$ cat config.mk
export PLATFORM = ihp-sg13g2
export DESIGN_NAME = reset_sequencer
export DESIGN_NICKNAME = d
export VERILOG_FILES = /design/src/rtl/reset_sequencer.sv
export SDC_FILE = /design/constraint.sdc
export NUM_CORES = 1
export LEC_CHECK = 0
export ABC_AREA = 1
export BUFFER_PORTS_ARGS = -buffer_cell sg13g2_buf_2
export CAP_MARGIN = 20
export CORE_MARGIN = 25
export CORE_UTILIZATION = 50
export DETAILED_ROUTE_END_ITERATION = 8
export PLACE_DENSITY = 0.73
export SLEW_MARGIN = 5
export SYNTH_ARGS = -nofsm -noshare
export SYNTH_HDL_FRONTEND = slang
export SYNTH_SLANG_ARGS = --single-unit
$ cat constraint.sdc
create_clock -name clk -period 1.2 [get_ports clk]
set_input_delay 0.06 -clock clk [delete_from_list [all_inputs] [get_ports clk]]
set_output_delay 0.06 -clock clk [all_outputs]
set_load 0.01 [all_outputs]
$ cat src/rtl/reset_sequencer.sv
// -----------------------------------------------------------------------------
// reset_sequencer
//
// Multi-channel reset controller. It synchronises deassertion of the board
// reset, honours a level-sensitive soft reset request, holds every channel in
// reset for HOLD_CYCLES, and then releases N_CH active-low channel resets,
// either all at once (STAGED=0) or one by one in index order, STAGE_CYCLES
// apart (STAGED=1).
//
// Ports
//   clk          in   single clock, rising edge
//   reset_n      in   asynchronous active-low reset; deassertion is synchronised
//   hit_reset    in   soft reset request, level-sensitive, synchronous to clk
//   ch_en        in   [N_CH]  per-channel enable; 0 keeps that channel in reset
//   rst_n_out    out  [N_CH]  registered active-low channel resets
//   seq_done     out  high once the whole release sequence has completed
//   reset_count  out  [8]     saturating count of soft reset requests
//
// Handshake: none. hit_reset is a level, sampled on every rising edge; its
// 0->1 transitions are counted, and while it is high the FSM is held in
// ASSERT.
// -----------------------------------------------------------------------------
module reset_sequencer #(
    parameter int N_CH         = 4,
    parameter int HOLD_CYCLES  = 16,
    parameter int STAGE_CYCLES = 8,
    parameter int STAGED       = 1,
    parameter int SYNC_STAGES  = 2
) (
    input  logic            clk,
    input  logic            reset_n,
    input  logic            hit_reset,
    input  logic [N_CH-1:0] ch_en,
    output logic [N_CH-1:0] rst_n_out,
    output logic            seq_done,
    output logic [7:0]      reset_count
);

    // Refuse to elaborate with parameters outside their legal range.
    if (N_CH < 1 || HOLD_CYCLES < 1 || STAGE_CYCLES < 1 ||
        (STAGED != 0 && STAGED != 1) || SYNC_STAGES < 2) begin : g_param_check
        $error("reset_sequencer: parameter out of range");
    end

    localparam int MAX_CYC = (HOLD_CYCLES > STAGE_CYCLES) ? HOLD_CYCLES : STAGE_CYCLES;
    localparam int CNT_W   = $clog2(MAX_CYC + 1);
    localparam int IDX_W   = (N_CH > 1) ? $clog2(N_CH) : 1;

    localparam logic [CNT_W-1:0] HOLD_LAST  = CNT_W'(HOLD_CYCLES - 1);
    localparam logic [CNT_W-1:0] STAGE_LAST = CNT_W'(STAGE_CYCLES - 1);
    localparam logic [IDX_W-1:0] IDX_LAST   = IDX_W'(N_CH - 1);

    typedef enum logic [1:0] {
        ST_ASSERT  = 2'd0,
        ST_HOLD    = 2'd1,
        ST_RELEASE = 2'd2,
        ST_RUN     = 2'd3
    } state_e;

    // -------------------------------------------------------------------------
    // Reset deassertion synchroniser: asserted asynchronously, a chain of 1s
    // shifts in after reset_n is removed.
    // -------------------------------------------------------------------------
    logic [SYNC_STAGES-1:0] sync_q;
    logic                   sync_rst_n;

    always_ff @(posedge clk or negedge reset_n) begin
        if (!reset_n) begin
            sync_q <= '0;
        end else begin
            sync_q <= {sync_q[SYNC_STAGES-2:0], 1'b1};
        end
    end

    assign sync_rst_n = sync_q[SYNC_STAGES-1];

    // -------------------------------------------------------------------------
    // Sequencing FSM
    // -------------------------------------------------------------------------
    state_e           state_q,    state_d;
    logic [CNT_W-1:0] cnt_q,      cnt_d;
    logic [IDX_W-1:0] idx_q,      idx_d;       // index of the last released channel
    logic [N_CH-1:0]  released_q, released_d;
    logic             seq_done_q, seq_done_d;
    logic [N_CH-1:0]  rst_n_out_q;
    logic             hit_prev_q;
    logic [7:0]       reset_count_q;

    always_ff @(posedge clk or negedge reset_n) begin
        if (!reset_n) begin
            state_q    <= ST_ASSERT;
            cnt_q      <= '0;
            idx_q      <= '0;
            released_q <= '0;
            seq_done_q <= 1'b0;
        end else begin
            state_q    <= state_d;
            cnt_q      <= cnt_d;
            idx_q      <= idx_d;
            released_q <= released_d;
            seq_done_q <= seq_done_d;
        end
    end

    always_comb begin
        state_d    = state_q;
        cnt_d      = cnt_q;
        idx_d      = idx_q;
        released_d = released_q;

        if (hit_reset) begin
            // A soft reset request overrides any release step in the same cycle.
            state_d    = ST_ASSERT;
            cnt_d      = '0;
            idx_d      = '0;
            released_d = '0;
        end else begin
            unique case (state_q)
                ST_ASSERT: begin
                    cnt_d      = '0;
                    idx_d      = '0;
                    released_d = '0;
                    if (sync_rst_n) begin
                        state_d = ST_HOLD;
                    end
                end

                ST_HOLD: begin
                    if (cnt_q == HOLD_LAST) begin
                        cnt_d = '0;
                        idx_d = '0;
                        if (STAGED == 0) begin
                            released_d = '1;
                            state_d    = ST_RUN;
                        end else begin
                            released_d[0] = 1'b1;
                            // A single channel has nothing left to stage.
                            state_d = (N_CH == 1) ? ST_RUN : ST_RELEASE;
                        end
                    end else begin
                        cnt_d = cnt_q + 1'b1;
                    end
                end

                ST_RELEASE: begin
                    if (cnt_q == STAGE_LAST) begin
                        cnt_d             = '0;
                        idx_d             = idx_q + 1'b1;
                        released_d[idx_d] = 1'b1;
                        if (idx_d == IDX_LAST) begin
                            state_d = ST_RUN;
                        end
                    end else begin
                        cnt_d = cnt_q + 1'b1;
                    end
                end

                ST_RUN: begin
                    // Idle: outputs stay as they are until a reset.
                end

                default: begin
                    state_d = ST_ASSERT;
                end
            endcase
        end
    end

    // seq_done follows the full released vector through one register so it
    // rises on the same edge as the last channel's output register.
    always_comb begin
        seq_done_d = 1'b0;
        if (!hit_reset) begin
            seq_done_d = &released_q;
        end
    end

    // -------------------------------------------------------------------------
    // Channel output register and soft reset counter
    // -------------------------------------------------------------------------
    always_ff @(posedge clk or negedge reset_n) begin
        if (!reset_n) begin
            rst_n_out_q <= '0;
        end else begin
            rst_n_out_q <= released_q & ch_en;
        end
    end

    always_ff @(posedge clk or negedge reset_n) begin
        if (!reset_n) begin
            hit_prev_q    <= 1'b0;
            reset_count_q <= 8'd0;
        end else begin
            hit_prev_q <= hit_reset;
            if (hit_reset && !hit_prev_q && (reset_count_q != 8'hFF)) begin
                reset_count_q <= reset_count_q + 8'd1;
            end
        end
    end

    assign rst_n_out   = rst_n_out_q;
    assign seq_done    = seq_done_q;
    assign reset_count = reset_count_q;

endmodule
==> impl_metrics.yaml, run 1 <==
clock_tree:
  path_clk_slew_ns: 0.05
  root_buffer: "buf_2"
  cts_buffers: 9
  clk_latency_ns: 0.23
  cts-htree-levels: 3
  cts_tree: "done"
  cts_buffer_depth: 2
  cts.sinks: 29
grt:
  grt_use_metal4_pct: 0
  top_usage_layer: "Metal2"
  metal2_usage_pct: 10.3
  grt_overflow: 0
  globalRouteTotalUtil_pct: 4.05
  grt_pass1_vias: 1061
  grt_max_degree: 9
  grt_pass1_wl_um: 6160
  antenna_found_initial: 0
  metal3_usage_pct: 6.36
timing:
  drv_fanout: 0
  final.min_clock_period_ns: 1.11
  period_share_pct: 92.6
  clock.fmax_ghz: 0.900
  finalHoldViolations: 0
  finClkSkew_ns: 0.00261
  finalWorstSetupSlack_ns: 0.0892
  worst_slew_pin_slew_ns: 0.223
  setup_viol: 0
  fin_setup_tns_ns: 0
  max_slew_margin_pct: 91.1
  holdWs_ns: 0.0746
  drv_slew: 0
critical_path:
  worstPathArrival_ns: 1.21
  critPathRequiredTime_ns: 1.30
  worst-path-max-fanout: 8
  end_kind: "flip-flop"
  startpoint_type: "flip-flop"
  crit_type: "flip-flop to flip-flop"
yosys:
  syn-instance-count: 148
  synth_top_area_share_pct: 58.4
  ys.flop_type: "dfrbpq_1"
  avgSynthCellArea_um2: 16.4
  seq_area_frac_synth_pct: 58.4
  synthesis.nets: 155
  ys_top_cells_by_area: "dfrbpq_1 58%, nand2_1 9.2%, o21ai_1 6.3%, inv_1 4.0%, nand3_1 3.0%"
  syn_area_um2: 2430
  yosysWarningCount: 1
  ys_types: 20
  yosys_register_bits: 29
  synth_common_cells: "31 x nand2_1, 29 x dfrbpq_1, 18 x inv_1"
  yosysMostFrequentCell: "nand2_1"
  synth_top_area_cell: "dfrbpq_1"
detailed_routing:
  drt-initial-drc-count: 83
  drtPass1Iterations: 4
  finalWirelength_um: 3930
  drt-vias-per-instance: 5.65
  antenna_left: 0
  wire_per_inst_um: 20.4
  dr_total_vias: 1085
  drc: 0
job:
  maxCapViolations: 0
die:
  die_area_um2: 14300
  die-height_um: 120
  taps: 0
  start_util_pct: 51.7
  ios: 20
  die_w_um: 120
  core_um2: 4700
  rows: 18
placement:
  gp_congestion: 0.515
  post_dp_cell_area_um2: 2640
  hpwl_um: 2930
  port_buffers: 19
  dp_slack_ns: 0.0576
finish:
  design_area_um2: 2840
  drive_gt1_share_pct: 20.8
  final_nets: 198
  area_growth_pct: 16.8
  diodes: 0
hold_path:
  hold_class: "input port to asynchronous set/reset pin"
pwr:
  cellLeakagePower_nw: 132
  ir_drop_mv: 10.5
  cellPowerDensity_nw_per_um2: 916
  finalPower_mw: 2.60
outcome:
  status: "finished clean"
[metal layers]
metal | wire [um] | vias up
Metal5 | 0 | -
Metal4 | 80 | 0
Metal3 | 1650 | 17
Metal2 | 2200 | 485
Metal1 | - | 583
[stage by stage]
| stage | cells | utilization, % |
|---|---|---|
| 2_1_floorplan | 148 | - |
| 3_3_place_gp | 174 | 56.2 |
| 3_5_place_dp | 174 | 56.2 |
| 4_1_cts | 191 | 60.0 |
| 5_1_grt | 192 | 60.4 |
| 6_report | 192 | 60.4 |
[placed cells by master (no fill, tap or decap)]
cell           instances
nand4_1                4
buf_1                  8
dfrbpq_1              27
nor3_1                 2
o21ai_1               17
nand2b_1               2
buf_4                  1
a21oi_1                6
nor2_1                 9
xor2_1                 3
inv_1                 21
nor2_2                 2
nand2_1               31
buf_2                 28
xnor2_1                4
tiehi                  1
dlygate4sd3_1          5
a22oi_1                1
inv_2                  1
dfrbpq_2               2
nand2_2                5
nand3_1                8
nor2b_1                3
nor2b_2                1
[worst paths after layout]
kind | start | end | slack (ns) | depth (start not counted)
setup / recovery | reset_count[2] | reset_count[1] | 0.09 | 9
hold / removal | reset_n | idx_q[0] | 0.07 | 1
max in group asynchronous | reset_n | cnt_q[3] | 0.78 | 3
hold reg to reg | sync_q[0] | sync_q[1] | 0.20 | 0
min in group clk | sync_q[0] | sync_q[1] | 0.20 | 0
setup reg to reg | reset_count[2] | reset_count[1] | 0.09 | 9
[power breakdown]
part | internal, mW | total [mW] | switching (mW)
clock | 0.154 | 0.369 | 0.215
combinational | 0.237 | 0.561 | 0.324
sequential | 1.56 | 1.67 | 0.114
total | 1.95 | 2.60 | 0.653
[cell families (layout without fill, tap and decap cells)]
kind of cell    Yosys count  after routing  synth area share, %
compound gates           24             24                 9.02
xor+xnor                  7              7                 4.18
buf+inv                  20             64                 5.29
flops                    29             29                 58.4
other cells               1              1                0.298
simple gates             67             67                 22.8
[state kept, by name (all words and copies together) (netlist names)]
signal,flops
hit_prev_q,1
state_q,2
seq_done,1
cnt_q,5
reset_count,8
rst_n_out,4
released_q,4
sync_q,2
idx_q,2
[critical path, cell delays in order, from the launching register on]
cell,delay [ns]
dfrbpq_2,0.21
nand3_1,0.14
nor2b_2,0.09
nand2_2,0.06
nor2b_1,0.09
nand3_1,0.10
nand2_2,0.07
buf_4,0.12
nand2_1,0.05
o21ai_1,0.05
[layout make-up]
type | instances | area [um2]
Clock buffer | 9 | 81.6
Fill cell | 248 | 1860
Multi-Input combinational cell | 98 | 880
Clock inverter | 3 | 16.3
Inverter | 19 | 105
Tie cell | 1 | 7.26
Sequential cell | 29 | 1420
Timing Repair Buffer | 33 | 327
[what timing repair did]
item / 4_1_cts / 5_1_grt
endpoints found under the hold margin: 6 / 0
gates resized for setup: 0 / 4
setup buffers: 0 / 1
hold buffers: 5 / 0
endpoints found under the setup margin: 0 / 11
Note: power is estimated with default switching activity, not from simulation.
==> inputs of run 2 (changes only) <==
--- a/config.mk
+++ b/config.mk
@@ -9,9 +9,9 @@
 export BUFFER_PORTS_ARGS = -buffer_cell sg13g2_buf_2
 export CAP_MARGIN = 20
 export CORE_MARGIN = 25
-export CORE_UTILIZATION = 50
+export CORE_UTILIZATION = 45
 export DETAILED_ROUTE_END_ITERATION = 8
-export PLACE_DENSITY = 0.73
+export PLACE_DENSITY = 0.67
 export SLEW_MARGIN = 5
 export SYNTH_ARGS = -nofsm -noshare
 export SYNTH_HDL_FRONTEND = slang
==> run 2 against run 1 <==
Maximum frequency is 1.1% higher. Final cell count stayed put. Worst setup slack better by 0.012 ns. Via count is 3.3% lower. Clock power is 34% higher. Clock-buffer cell count stayed put. Sequential cell count stayed put. Total power is 4.4% higher. Non-clock buffer count stayed put. Final area is 1.7% higher. Critical endpoint is now reset_count[2].
==> impl_metrics.yaml, run 2 (synthesized netlist as in run 1, its figures left out) <==
grt:
  grt_pass1_vias: 1088
  grt_max_degree: 9
  antenna_found_initial: 0
  grt_overflow: 0
  globalRouteTotalUtil_pct: 3.79
  grt_pass1_wl_um: 6430
clock_tree:
  cts-htree-levels: 3
  path_clk_slew_ns: 0.04
  cts.sinks: 29
  cts_buffers: 9
  cts_buffer_depth: 2
  clk_latency_ns: 0.21
  root_buffer: "buf_4"
  cts_tree: "done"
finish:
  mostFrequentLayoutCells: "31 x nand2_1, 27 x dfrbpq_1, 21 x inv_1"
  diodes: 0
  drive_gt1_share_pct: 20.8
  area_growth_pct: 18.8
  final_nets: 198
  layout_commonest_cell: "nand2_1"
  largest_reg_flops: 8
detailed_routing:
  dr_total_vias: 1049
  finalWirelength_um: 3800
  antenna_left: 0
  drt-vias-per-instance: 5.46
  drt-initial-drc-count: 47
  drc: 0
  wire_per_inst_um: 19.8
  drtPass1Iterations: 4
critical_path:
  worstPathArrival_ns: 1.18
  worst-path-max-fanout: 8
  critPathRequiredTime_ns: 1.28
  startpoint_type: "flip-flop"
  crit_type: "flip-flop to flip-flop"
  end_kind: "flip-flop"
  ff2ff_path_depth: 9
die:
  taps: 0
  die_w_um: 124
  rows: 19
  core_um2: 5240
  start_util_pct: 46.4
  ios: 20
  die-height_um: 124
  die_area_um2: 15300
job:
  maxCapViolations: 0
timing:
  worst_slew_pin_slew_ns: 0.233
  finClkSkew_ns: 0.00505
  drv_fanout: 0
  rsz0062_at_grt: "yes"
  final.min_clock_period_ns: 1.10
  period_share_pct: 91.5
  clock.fmax_ghz: 0.910
  finalWorstSetupSlack_ns: 0.101
  holdWs_ns: 0.0741
  drv_slew: 0
  setup_viol: 0
  finalHoldViolations: 0
  max_slew_margin_pct: 90.7
placement:
  hpwl_um: 2930
  port_buffers: 19
  gp_congestion: 0.501
  dp_slack_ns: 0.0378
pwr:
  cellPowerDensity_nw_per_um2: 940
  cellLeakagePower_nw: 161
  ir_drop_mv: 6.44
outcome:
  status: "finished clean"
hold_path:
  hold_class: "input port to asynchronous set/reset pin"
-- run 2: report_power, final --
part / internal [mW] / switching (mW) / total, mW
clock: 0.281 / 0.214 / 0.495
combinational: 0.238 / 0.313 / 0.550
sequential: 1.56 / 0.109 / 1.67
total: 2.08 / 0.636 / 2.72
-- run 2: final cells by class --
type / count / area, um2
inverter: 19 / 105
multi-input combinational: 98 / 880
timing repair buffer: 33 / 327
clock inverter: 3 / 16.3
fill: 292 / 2350
clock buffer: 9 / 131
sequential: 29 / 1420
tie: 1 / 7.26
-- run 2: what timing repair did --
action / CTS / global route
resized for setup: 0 / 4
setup endpoints to repair: 0 / 14
hold endpoints to repair: 5 / 0
setup buffers: 0 / 3
hold buffers: 5 / 0
-- run 2: critical path, stage by stage, from the launching register on --
cell and delay [ns]:
dfrbpq_2 0.20, nand3_1 0.14, nor2b_2 0.10, nand2_2 0.07, nor2b_1 0.08, nand3_1 0.10
nand2_2 0.06, buf_4 0.12, nand2_1 0.06, o21ai_1 0.04
-- run 2: path summary, 6_finish.rpt --
check	start	to	slack [ns]
setup reg to reg	reset_count[2]	reset_count[2]	0.10
max in group asynchronous	reset_n	rst_n_out[3]	0.82
setup / recovery	reset_count[2]	reset_count[2]	0.10
hold reg to reg	sync_q[0]	sync_q[1]	0.19
min in group clk	sync_q[0]	sync_q[1]	0.19
hold / removal	reset_n	state_q[1]	0.07
-- run 2: layer usage --
layer,vias to the layer above,wire [um],track usage (%)
Metal5,-,0,0
Metal4,0,96,0
Metal3,16,1670,6.18
Metal2,443,2030,9.32
Metal1,590,-,-
-- run 2: per-stage QoR --
stage / cells / utilization (%) / power [mW] / area, um2 / TNS [ns]
after detailed placement: 172 / 50.1 / 2.22 / 2630 / 0
after floorplan: 148 / - / 2.03 / 2430 / 0
after global routing: 192 / 55.2 / 2.88 / 2890 / -0.0147
final: 192 / 55.2 / 2.72 / 2890 / 0
after global placement: 172 / 50.1 / 2.19 / 2630 / 0
after CTS: 189 / 54.5 / 2.73 / 2860 / 0
==> inputs of run 3 (changes only) <==
--- a/config.mk
+++ b/config.mk
@@ -10,8 +10,9 @@
 export CAP_MARGIN = 20
 export CORE_MARGIN = 25
 export CORE_UTILIZATION = 45
+export CTS_CLUSTER_DIAMETER = 50
 export DETAILED_ROUTE_END_ITERATION = 8
-export PLACE_DENSITY = 0.67
+export PLACE_DENSITY = 0.69
 export SLEW_MARGIN = 5
 export SYNTH_ARGS = -nofsm -noshare
 export SYNTH_HDL_FRONTEND = slang
==> constraint.sdc (replaced) <==
create_clock -name clk -period 1 [get_ports clk]
set_input_delay 0.05 -clock clk [delete_from_list [all_inputs] [get_ports clk]]
set_output_delay 0.05 -clock clk [all_outputs]
set_load 0.01 [all_outputs]
==> run 3 against run 2 <==
Clock skew up 0.0022 ns. Clock-buffer cell count increased by 4. Maximum frequency up 11%. Worst setup slack got worse by 0.088 ns. Utilization is 4.6 points higher. Non-clock buffer count grew 21. Sequential power up 19%.
==> impl_metrics.yaml, run 3 (synthesized netlist as in run 1, its figures left out) <==
placement:
  dp_slack_ns: -0.000817
  gp_congestion: 0.485
  port_buffers: 19
  hpwl_um: 3060
detailed_routing:
  drc: 0
  wire_per_inst_um: 19.5
  drtPass1Iterations: 4
  wl_metal2_um: 2300
  drt-initial-drc-count: 53
  drt-vias-per-instance: 5.24
  finalWirelength_um: 4240
  routed-wl-metal3_um: 1860
  antenna_left: 0
  dr_total_vias: 1136
  dr_wl_metal4_um: 84
clock_tree:
  cts_buffers: 9
  cts.sinks: 29
  clk_latency_ns: 0.22
  cts_tree: "done"
  cts-htree-levels: 3
  cts_buffer_depth: 2
  root_buffer: "buf_4"
  path_clk_slew_ns: 0.04
die:
  start_util_pct: 46.4
  die-height_um: 124
  taps: 0
  die_w_um: 124
  die_area_um2: 15300
  rows: 19
  ios: 20
  core_um2: 5240
timing:
  max_slew_margin_pct: 91.1
  rsz0062_at_grt: "yes"
  period_share_pct: 98.7
  finalWorstSetupSlack_ns: 0.0134
  drv_slew: 0
  worst_slew_pin_slew_ns: 0.224
  setup_viol: 0
  final.min_clock_period_ns: 0.987
  finClkSkew_ns: 0.00724
  finalHoldViolations: 0
  clock.fmax_ghz: 1.01
  drv_fanout: 0
finish:
  final_nets: 219
  drive_gt1_share_pct: 26.3
  fin_util_pct: 59.8
  layout_commonest_cell: "buf_1"
  nFillCells: 289
  seq_area_um2: 1430
  multi_input_area_um2: 920
  largest_reg_flops: 8
  mostFrequentLayoutCells: "32 x buf_1, 25 x nand2_1, 23 x dfrbpq_1"
  diodes: 0
  area_growth_pct: 28.8
critical_path:
  path_cells: "nand3_1, nor2b_2, nand2_2, nor2b_2, nand3_1, nand2_2, buf_1, nand2_1, o21ai_1"
  crit_type: "flip-flop to flip-flop"
  critPathSlowestCell: "dfrbpq_2"
  end_kind: "flip-flop"
  critPathRequiredTime_ns: 1.08
  ff2ff_path_depth: 9
  critical_path.top_delay_family: "simple AND/OR/NAND/NOR gates"
  worst-path-max-fanout: 4
  cpPeakStageDelay_ns: 0.18
  crit_buf_inv: 1
  worstPathArrival_ns: 1.06
  startpoint_type: "flip-flop"
  cp_num_cells: 9
grt:
  antenna_found_initial: 0
  grt_pass1_wl_um: 6640
  grt_max_degree: 9
  grt_pass1_vias: 1156
  globalRouteTotalUtil_pct: 3.84
  grt_overflow: 0
pwr:
  cellPowerDensity_nw_per_um2: 1110
  ir_drop_mv: 5.68
  cellLeakagePower_nw: 148
outcome:
  status: "finished clean"
hold_path:
  hold_class: "input port to asynchronous set/reset pin"
job:
  maxCapViolations: 0
==> run 3: stage by stage <==
step	setup TNS [ns]	instances	instance area (um2)	hold slack, ns	power [mW]
global route	-0.646	217	3130	0.0502	3.69
global placement	0	185	2740	0.190	2.70
detailed placement	-0.000817	185	2740	0.189	2.74
CTS	0	210	3030	0.0600	3.44
finish	0	217	3130	0.0603	3.49
floorplan	0	148	2440	0.0822	2.45
==> run 3: timing repair <==
action	CTS	global route
setup buffers	4	7
pin swaps	1	10
setup endpoints to repair	4	18
endpoints found under the hold margin	5	0
gates resized for setup	2	15
hold buffers	5	0
==> run 3: area by class of cell <==
class / count / share of cell area [%]
clock inverter: 3 / 0.521
sequential: 29 / 45.7
timing repair buffer: 54 / 15.6
multi-input combinational: 98 / 29.4
inverter: 19 / 3.47
clock buffer: 13 / 5.10
tie: 1 / 0.232
==> run 3: worst reg2reg max path: cells and delay by family (launching register included) <==
kind	cells	stage delay (ns)
AO/OA/AOI/OAI	1	0.06
buffers and inverters	1	0.08
flip-flops	1	0.18
AND/OR/NAND/NOR	7	0.54
==> run 3: power breakdown <==
part / internal, mW / switching (mW) / total (mW)
sequential: 1.88 / 0.108 / 1.99
clock: 0.382 / 0.292 / 0.674
combinational: 0.362 / 0.466 / 0.828
total: 2.63 / 0.865 / 3.49
==> run 3: worst paths after layout <==
path                                start              to  slack [ns]
max                        reset_count[2]  reset_count[5]        0.01
min                               reset_n       sync_q[0]        0.06
max reg2reg                reset_count[2]  reset_count[5]        0.01
min reg2reg                     sync_q[0]       sync_q[1]        0.20
max in group asynchronous         reset_n  reset_count[7]        0.64
min in group clk                sync_q[0]       sync_q[1]        0.20
==> run 3: layer usage <==
metal	vias up	global-route usage (%)	share of wire, %
Metal1	629	-	-
Metal2	489	9.26	54
Metal3	18	6.40	44
Metal4	0	0	2.0
Metal5	-	0	0
